<file path="src/rtl/servo_pkg.sv">
// Shared constants, types and helpers for the multi-channel servo PWM block.
package servo_pkg;

    localparam int ANGLE_W = 8;

    // Default frame geometry: 20 ms frame at 50 MHz, 0.6 ms .. 2.4 ms pulse.
    localparam int DEF_PERIOD_CYC = 1000000;
    localparam int DEF_MIN_WIDTH  = 30000;
    localparam int DEF_STEP_CYC   = 500;
    localparam int DEF_MAX_ANGLE  = 180;

    typedef logic [ANGLE_W-1:0] angle_t;

    // Pulse width in clock cycles for a given angle.
    function automatic logic [31:0] angle_to_width(
        input angle_t      angle,
        input int unsigned min_width,
        input int unsigned step_cyc
    );
        return min_width + 32'(angle) * step_cyc;
    endfunction

endpackage

</file>
<file path="src/rtl/servo_slew_channel.sv">
// One servo channel: slew-limited current angle, frame-latched pulse width
// and enable, registered PWM output and at-target flag.
module servo_slew_channel
    import servo_pkg::*;
#(
    parameter int CNT_W      = 20,
    parameter int MIN_WIDTH  = DEF_MIN_WIDTH,
    parameter int STEP_CYC   = DEF_STEP_CYC,
    parameter int SLEW_DEG   = 2,
    parameter int HOME_ANGLE = 90
) (
    input  logic             clk,
    input  logic             rst,
    input  angle_t           i_tgt,
    input  logic             i_en,
    input  logic             i_boundary,
    input  logic [CNT_W-1:0] i_cnt_next,
    output logic             o_pwm,
    output logic             o_at_target
);

    localparam angle_t           HOME_ANG   = ANGLE_W'(HOME_ANGLE);
    localparam logic [CNT_W-1:0] HOME_WIDTH = CNT_W'(angle_to_width(HOME_ANG, MIN_WIDTH, STEP_CYC));
    localparam logic [ANGLE_W:0] SLEW_MAG   = (ANGLE_W+1)'(SLEW_DEG);
    localparam angle_t           SLEW_ANG   = ANGLE_W'(SLEW_DEG);

    angle_t           r_cur_angle;
    logic [CNT_W-1:0] r_width_lat;
    logic             r_en_lat;
    logic             r_pwm;
    logic             r_at_target;

    logic signed [ANGLE_W:0] w_diff;
    logic [ANGLE_W:0]        w_abs_diff;
    angle_t                  w_step_angle;
    angle_t                  w_new_angle;
    angle_t                  w_angle_next;
    logic [CNT_W-1:0]        w_width_next;
    logic                    w_en_next;

    // Next-state of angle, width and enable; only the boundary cycle may change them.
    always_comb begin
        w_diff     = $signed({1'b0, i_tgt}) - $signed({1'b0, r_cur_angle});
        w_abs_diff = w_diff[ANGLE_W] ? $unsigned(-w_diff) : $unsigned(w_diff);
        // A step of exactly SLEW_DEG or less lands on the target, so no overshoot.
        if (SLEW_DEG == 0 || w_abs_diff <= SLEW_MAG) begin
            w_step_angle = i_tgt;
        end else if (w_diff[ANGLE_W]) begin
            w_step_angle = r_cur_angle - SLEW_ANG;
        end else begin
            w_step_angle = r_cur_angle + SLEW_ANG;
        end
        w_new_angle  = i_en ? w_step_angle : r_cur_angle;
        w_angle_next = i_boundary ? w_new_angle : r_cur_angle;
        w_en_next    = i_boundary ? i_en : r_en_lat;
        w_width_next = i_boundary ? CNT_W'(angle_to_width(w_new_angle, MIN_WIDTH, STEP_CYC))
                                  : r_width_lat;
    end

    // Channel state; PWM compares next-state counter and latches so the
    // registered output rises together with frame_start.
    always_ff @(posedge clk or posedge rst) begin
        if (rst) begin
            r_cur_angle <= HOME_ANG;
            r_width_lat <= HOME_WIDTH;
            r_en_lat    <= 1'b0;
            r_pwm       <= 1'b0;
            r_at_target <= 1'b0;
        end else begin
            r_cur_angle <= w_angle_next;
            r_width_lat <= w_width_next;
            r_en_lat    <= w_en_next;
            r_pwm       <= w_en_next && (i_cnt_next < w_width_next);
            if (i_boundary) begin
                r_at_target <= (w_new_angle == i_tgt);
            end
        end
    end

    assign o_pwm       = r_pwm;
    assign o_at_target = r_at_target;

endmodule

</file>
<file path="src/rtl/servo_pwm_multi_slew.sv">
// N-channel hobby-servo PWM generator with a shared frame counter and
// per-channel slew-limited angle tracking.
module servo_pwm_multi_slew
    import servo_pkg::*;
#(
    parameter int N_CH       = 4,
    parameter int PERIOD_CYC = DEF_PERIOD_CYC,
    parameter int MIN_WIDTH  = DEF_MIN_WIDTH,
    parameter int STEP_CYC   = DEF_STEP_CYC,
    parameter int MAX_ANGLE  = DEF_MAX_ANGLE,
    parameter int SLEW_DEG   = 2,
    parameter int HOME_ANGLE = 90,
    parameter int CNT_W      = 20
) (
    input  logic                    clk,
    input  logic                    rst,
    input  logic [ANGLE_W*N_CH-1:0] angle_in,
    input  logic [N_CH-1:0]         ch_en,
    output logic [N_CH-1:0]         servo_pwm,
    output logic                    frame_start,
    output logic [N_CH-1:0]         at_target
);

    if (MIN_WIDTH + MAX_ANGLE * STEP_CYC >= PERIOD_CYC) begin : g_bad_width
        $error("servo_pwm_multi_slew: maximum pulse width does not fit in the frame");
    end
    if (HOME_ANGLE > MAX_ANGLE) begin : g_bad_home
        $error("servo_pwm_multi_slew: HOME_ANGLE exceeds MAX_ANGLE");
    end
    if (longint'(PERIOD_CYC - 1) >= (longint'(1) << CNT_W)) begin : g_bad_cnt_w
        $error("servo_pwm_multi_slew: CNT_W too narrow for PERIOD_CYC");
    end

    localparam logic [CNT_W-1:0] LAST_CNT = CNT_W'(PERIOD_CYC - 1);

    // Saturate a raw command byte to the mechanical range.
    function automatic angle_t clamp_angle(input angle_t a);
        return (int'(a) > MAX_ANGLE) ? ANGLE_W'(MAX_ANGLE) : a;
    endfunction

    logic [CNT_W-1:0] r_cnt;
    logic             r_frame_start;
    logic             w_boundary;
    logic [CNT_W-1:0] w_cnt_next;

    assign w_boundary = (r_cnt == LAST_CNT);
    assign w_cnt_next = w_boundary ? '0 : r_cnt + CNT_W'(1);

    // Shared frame counter; frame_start marks cnt==0 except right after reset.
    always_ff @(posedge clk or posedge rst) begin
        if (rst) begin
            r_cnt         <= '0;
            r_frame_start <= 1'b0;
        end else begin
            r_cnt         <= w_cnt_next;
            r_frame_start <= w_boundary;
        end
    end

    assign frame_start = r_frame_start;

    for (genvar g = 0; g < N_CH; g++) begin : g_ch
        angle_t w_tgt;
        assign w_tgt = clamp_angle(angle_in[g*ANGLE_W +: ANGLE_W]);

        servo_slew_channel #(
            .CNT_W      (CNT_W),
            .MIN_WIDTH  (MIN_WIDTH),
            .STEP_CYC   (STEP_CYC),
            .SLEW_DEG   (SLEW_DEG),
            .HOME_ANGLE (HOME_ANGLE)
        ) u_ch (
            .clk         (clk),
            .rst         (rst),
            .i_tgt       (w_tgt),
            .i_en        (ch_en[g]),
            .i_boundary  (w_boundary),
            .i_cnt_next  (w_cnt_next),
            .o_pwm       (servo_pwm[g]),
            .o_at_target (at_target[g])
        );
    end

endmodule
</file>
<file path="config.mk">
export PLATFORM = ihp-sg13g2
export DESIGN_NAME = servo_pwm_multi_slew
export DESIGN_NICKNAME = d
export VERILOG_FILES = /design/src/rtl/servo_pkg.sv /design/src/rtl/servo_slew_channel.sv /design/src/rtl/servo_pwm_multi_slew.sv
export SDC_FILE = /design/constraint.sdc
export NUM_CORES = 1
export LEC_CHECK = 0
export BUFFER_PORTS_ARGS = -buffer_cell sg13g2_buf_2
export CORE_UTILIZATION = 60
export DETAILED_ROUTE_END_ITERATION = 12
export PLACE_DENSITY = 0.75
export SLEW_MARGIN = 0
export SYNTH_ARGS = -nofsm -noshare
export SYNTH_HDL_FRONTEND = slang
export SYNTH_HIERARCHICAL = 1
export SYNTH_SLANG_ARGS = --single-unit
</file>
<file path="constraint.sdc">
create_clock -name clk -period 7.8 [get_ports clk]
set_clock_uncertainty 0.05 [all_clocks]
set_input_delay 1.95 -clock clk [delete_from_list [all_inputs] [get_ports clk]]
set_output_delay 1.95 -clock clk [all_outputs]
set_load 0.05 [all_outputs]
</file>
; ---- Word level (Yosys, flattened, before mapping)
; Cells that the tools add are included.
[classes]
n_reduce_logical = 4
addsub = 21
mul = 4
n_lt_le_gt_ge = 12
n_eq_ne = 5
muxes = 29
[op_table]
columns = op, n
row1 = $mux 8, 16
row2 = $mux 20, 5
row3 = $lt 20x20->1, 4
row4 = $add 15x17->18 const A, 4
row5 = $mul 8x7->15 const B, 4
row6 = $le 9x2->1 const B, 4
row7 = $mux 9, 4
row8 = $neg 9->9, 4
row9 = $sub 8x8->9, 4
row10 = $add 8x2->8 const B, 4
row11 = $eq 8x8->1, 4
row12 = $gt 8x8->1 const B, 4
row13 = $sub 8x2->8 const B, 4
row14 = $add 20x1->20 const B, 1
row15 = $eq 20x20->1 const B, 1
row16 = $logic_and 1x1->1, 4
row17 = $mux 1, 4
[word_totals]
reg_bits = 145
wordCells = 97
in_bits = 38

; ---- Logic depth before layout (Yosys ltp)
[logic_depth]
depth_word = 13
depth_mapped = 40
depth_no_buf = 30

; ---- Modules after synthesis
; Netlist, hierarchy kept.
[by_module_without_submodules]
columns = module, area_each_um2, seq_area_each_um2, cells_each, instances
row1 = servo_slew_channel at g_ch[1].u_ch ..., 9604.3, 1518.7, 841, 3
row2 = servo_slew_channel at g_ch[0].u_ch, 10471.7, 1518.7, 943, 1
row3 = servo_pwm_multi_slew, 2233.5, 1028.8, 144, 1

; ---- Worst setup path after synthesis
; No wires, ideal clock.
[synth_path]
path_kind = input -> register
from = input port angle_in[1]
to = register g_ch[0].u_ch.r_pwm
path_buffers = 9
stages = 38
setup_slack_ns = 1.231
arrival_time_ns = 6.379
setup_ns = 0.140
t_required_ns = 7.610
path_cell_list = o21ai_1 -> a21oi_1 -> o21ai_1 -> nand2b_1 -> buf_8 -> inv_2 -> a221oi_1 -> buf_2 -> o21ai_1 -> a221oi_1 -> buf_4 -> a221oi_1 -> buf_4 -> mux2_1 -> a221oi_1 -> buf_2 -> o21ai_1 -> buf_4 -> [... 2 more ...] -> nand2_2 -> buf_8 -> a221oi_1 -> a221oi_1 -> xnor2_1 -> xnor2_1 -> o21ai_1 -> buf_2 -> nand2_1 -> xnor2_1 -> a21o_1 -> a21o_2 -> mux2_1 -> a21oi_1 -> a21o_1 -> o21ai_1 -> a221oi_1 -> nor4_1
[synth_between]
elab_chain_cells = 13
elab_cells_between_ends = 14
[synth_lines]
columns = item, line
row1 = from (decl), servo_pwm_multi_slew.sv:17  ; input logic [ANGLE_W*N_CH-1:0] angle_in,
row2 = $gt 8x8->1 (*), servo_pwm_multi_slew.sv:38  ; return (int'(a) > MAX_ANGLE) ? ANGLE_W'(MAX_ANGLE) : a;
row3 = $mux 8 (*), servo_pwm_multi_slew.sv:38
row4 = via g_ch[0].w_tgt[2], servo_pwm_multi_slew.sv:63  ; angle_t w_tgt;
row5 = $sub 8x8->9, servo_slew_channel.sv:43  ; w_diff = $signed({1'b0, i_tgt}) - $signed({1'b0, r_cur_angle});
row6 = $neg 9->9, servo_slew_channel.sv:44  ; w_abs_diff = w_diff[ANGLE_W] ? $unsigned(-w_diff) : $unsigned(w_diff);
row7 = $mux 9, servo_slew_channel.sv:44
row8 = $le 9x2->1, servo_slew_channel.sv:46  ; if (SLEW_DEG == 0 || w_abs_diff <= SLEW_MAG) begin
row9 = $mux 8 (*), servo_slew_channel.sv:46
row10 = $mux 8 (*), servo_slew_channel.sv:53  ; w_new_angle = i_en ? w_step_angle : r_cur_angle;
row11 = $mul 8x7->15 (*), servo_pkg.sv:20  ; return min_width + 32'(angle) * step_cyc;
row12 = $add 15x17->18 (*), servo_pkg.sv:20
row13 = $mux 20 (*), servo_slew_channel.sv:56  ; w_width_next = i_boundary ? CNT_W'(angle_to_width(w_new_angle, MIN_WIDTH, STEP_CYC))
row14 = $lt 20x20->1 (*), servo_slew_channel.sv:73  ; r_pwm <= w_en_next && (i_cnt_next < w_width_next);
row15 = $logic_and 1x1->1 (*), servo_slew_channel.sv:73
row16 = to (signal assigned), servo_slew_channel.sv:73
row17 = to (decl), servo_slew_channel.sv:30  ; logic r_pwm;
; Mark *: on every way through the listed nets, which the timed path passes. The rest lies on a longest branch.
; A chain may end at the register's enable or synchronous reset.

; ---- Worst setup path in the final report
[layout_path]
from = input port angle_in[1]
to = register g_ch[0].u_ch.r_pwm
[layout_between]
elab_chain_cells = 13
elab_cells_between_ends = 14
[layout_lines]
columns = item, line
row1 = $gt 8x8->1, servo_pwm_multi_slew.sv:38
row2 = $mux 8 (*), servo_pwm_multi_slew.sv:38
row3 = via g_ch[0].w_tgt[1], servo_pwm_multi_slew.sv:63
row4 = $sub 8x8->9, servo_slew_channel.sv:43
row5 = $neg 9->9, servo_slew_channel.sv:44
row6 = $mux 9, servo_slew_channel.sv:44
row7 = $le 9x2->1, servo_slew_channel.sv:46
row8 = $mux 8 (*), servo_slew_channel.sv:46
row9 = $mux 8 (*), servo_slew_channel.sv:53
row10 = $mul 8x7->15 (*), servo_pkg.sv:20
row11 = $add 15x17->18 (*), servo_pkg.sv:20
row12 = $mux 20 (*), servo_slew_channel.sv:56
row13 = $lt 20x20->1 (*), servo_slew_channel.sv:73
row14 = $logic_and 1x1->1 (*), servo_slew_channel.sv:73
; Marked as above.

==> metrics.md <==
| Metric | Value |
|---|---|
| Status | `complete, but fails checks` |
| Violated checks | `fanout limit` |
| Remaining routing DRC violations | `0` |
| Layout Nets | `roughly 3700` |
| Synth cell count leaders | `397 x o21ai_1, 326 x nand2_1, 311 x nor2_1` |
| GRT Metal4 Usage | `0.0116` |
| DP HPWL | `just under 80000 um` |
| Xor/xnor share of the synthesized area | `0.0612` |
| Max Transition Viols Final | `0` |
| Post-Syn Area | `41500 um2` |
| CP startpoint kind | `input port` |
| Final-report hold violation count | `0` |
| Placed instance area | `41100 um2` |
| Crit path DAT | `between 7 and 8 ns` |
| Die Wd | `a little under 300 um` |
| Die ar. | `88800 um2` |
| DR WL/cell | `approximately 27 um` |
| # diodes | `0` |
| Clock latency on the worst-skew pair | `0.38 ns` |
| Synth top area share | `0.171` |
| Worst-margin pin slew | `roughly 0.58 ns` |
| GR Util Metal2 | `0.364` |
| Core area | `around 68000 um2` |
| Maximum operating frequency | `roughly 0.14 GHz` |
| Taps Inserted | `0` |
| Largest family of logic cells by synthesized area | `simple AND/OR/NAND/NOR gates` |
| R2R setup slack | `around 2.3 ns` |
| Largest area contributor in the netlist | `dfrbpq_1` |
| DR vias | `around 28000` |
| CTS H-tree depth | `5` |
| Worst EP required | `~8.0 ns` |
| Gp weighted congestion | `around 0.56` |
| DIE HEIGHT | `a little under 300 um` |
| Crit-path max cell delay | `0.37 ns` |
| Num ports | `47` |
| Synth warn | `7` |
| Antenna viol nets, final | `0` |
| Top FF cell, synth | `dfrbpq_1` |
| Avg Vias per Cell | `~7.5` |
| Crit Path Max Fanout | `6` |
| Max-cap viol count | `0` |
| Hold crit path type | `flop to flop` |
| First-pass GRT wire length | `160000 um` |
| Seq/Total Area, Yosys | `0.171` |
| Syn Inst Count | `3610` |
| Cts repair resizes | `0` |
| PD cells | `72.2 nW/um2` |
| Largest net degree at the start of global routing | `17` |
| Setup Buffers After CTS | `0` |
| Fin area | `~43000 um2` |
| Peak supply drop | `between 2000 and 2500 uV` |
| Relative slew slack | `0.768` |
| CP Capture Type | `flop` |
| Clock Tree Buf Depth | `3` |
| TritonCTS clock tree | `done` |
| Critical path type | `input port to flop` |
| Setup-failing EPs final | `0` |
| Share of layout cells above drive strength 1 | `0.0534` |
| Root buffer cell | `buf_8` |
| Area share of and/or/nand/nor cells after synthesis | `0.356` |
| Post-Route WL | `between 100000 and 150000 um` |
| Number of global-route vias before repair | `about 25000` |
| Area Growth Syn to Fin | `2.77%` |
| Tmin final | `roughly 7.3 ns` |
| Mux contribution to synthesized area | `0.0332` |
| Worst-path clk slew | `~0.030 ns` |
| Syn Area/Cell | `around 12 um2` |
| Slowest CP cell | `o21ai_1` |
| Post-synthesis compound-gate area fraction | `0.278` |
| TNS Setup | `0 ns` |
| Unique cell type count in the Yosys netlist | `39` |
| Crit share post-route | `0.941` |
| Leak | `about 1800 nW` |
| Synth top area cells | `dfrbpq_1 17%, o21ai_1 8.7%, a21oi_1 6.2%, nand2_1 5.7%, nor2_1 5.4%` |
| Clock sink total | `roughly 150` |
| DRT Pass-1 Iters | `5` |
| Total power | `approximately 3.1 mW` |
| Grt Metal3 use | `0.211` |
| GR Util All Layers | `0.143` |
| Initial antenna violation count | `0` |
| Hold_buf cts | `0` |
| Core Rows | `69` |
| First DRT Iteration DRCs | `between 2000 and 3000` |
| #FFs+latches synth | `approximately 150` |
| Initial Util | `0.606` |
| RSZ-0062 raised after global routing | `false` |
| Global routing's busiest layer | `Metal2` |
| Mapped Nets | `between 3000 and 4000` |
| Max-fanout violation count | `1` |
| Crit-path most repeated cell | `o21ai_1` |
| GRT overflow | `0` |
| Port bufs | `46` |
| Most frequent cell after synthesis | `o21ai_1` |
| TritonCTS buffer count | `just under 50` |
worst paths after layout:
path / endpoint / cells after the start / start
min in group asynchronous: g_ch[1].u_ch/r_en_lat / 2 / rst
worst min-delay path: g_ch[2].u_ch/r_width_lat[0] / 1 / g_ch[2].u_ch/r_width_lat[0]
worst max-delay path: g_ch[0].u_ch/o_pwm / 32 / angle_in[1]
max in group asynchronous: g_ch[0].u_ch/r_width_lat[11] / 5 / rst
worst min register to register: g_ch[2].u_ch/r_width_lat[0] / 1 / g_ch[2].u_ch/r_width_lat[0]
worst max register to register: g_ch[0].u_ch/o_pwm / 27 / g_ch[0].u_ch/r_cur_angle[0]
layout by cell type, fill, tap and decap left out, types with 44 or more instances in the layout:
master	Yosys	routed
xnor2_1	134	134
nor3_1	96	96
or2_1	72	72
nand4_1	59	59
dfrbpq_1	145	145
o21ai_1	397	397
nand2b_1	73	73
nand3_1	188	188
a21oi_1	284	284
a22oi_1	115	115
and2_1	115	115
a221oi_1	149	149
a21o_1	131	131
nand2_1	326	326
or3_1	45	45
nor4_1	44	44
inv_1	152	167
nor2_1	311	311
mux2_1	76	76
buf_1	214	323
buf_2	78	54
and3_1	56	56
nor2b_1	92	92
power breakdown:
part,internal [mW],switching [mW]
logic,0.475,0.751
registers,0.966,0.00372
clock network,0.613,0.272
stage by stage:
stage	util	cells	hold slack [ns]	setup WS, ns
after floorplan	-	3610	0.204	1.23
after global placement	0.600	3643	0.212	0.519
after detailed placement	0.600	3643	0.218	0.241
after CTS	0.623	3707	0.224	0.623
after global routing	0.623	3707	0.236	0.0107
final	0.623	3707	0.221	0.459
layout make-up:
class,count,area [um2]
Fill cell,3852,25800
Clock inverter,15,81.6
Clock buffer,49,1500
Inverter,160,885
Timing Repair Buffer,378,2850
Multi-Input combinational cell,2960,30200
Sequential cell,145,7100
state kept, by name, summed over array words and instances, names as in the netlist:
register and cells:
frame_start 1, g_ch.u_ch/o_at_target 4, g_ch.u_ch/o_pwm 4, g_ch.u_ch/r_cur_angle 32, g_ch.u_ch/r_en_lat 4, g_ch.u_ch/r_width_lat 80, r_cnt 20
routing by layer:
layer / vias to the layer above / wire length, um
Metal1: 13100 / -
Metal5: - / 283
Metal2: 12900 / 47300
Metal4: 44 / 10500
Metal3: 1942 / 42100
logic make-up (layout without fill, tap and decap cells):
| kind of cell | count (synthesis) | in the layout |
|---|---|---|
| buf+inv | 505 | 602 |
| xor+xnor | 175 | 175 |
| flops | 145 | 145 |
| compound gates | 1096 | 1096 |
| simple gates | 1613 | 1613 |
| mux | 76 | 76 |
critical path, delay by kind of cell:
family / cells / cell delay, ns
mux: 1 / 0.17
compound gates: 18 / 3.31
simple gates: 8 / 1.31
buf+inv: 3 / 0.38
xor+xnor: 2 / 0.42
No activity file was read; power rests on OpenSTA's default activity.
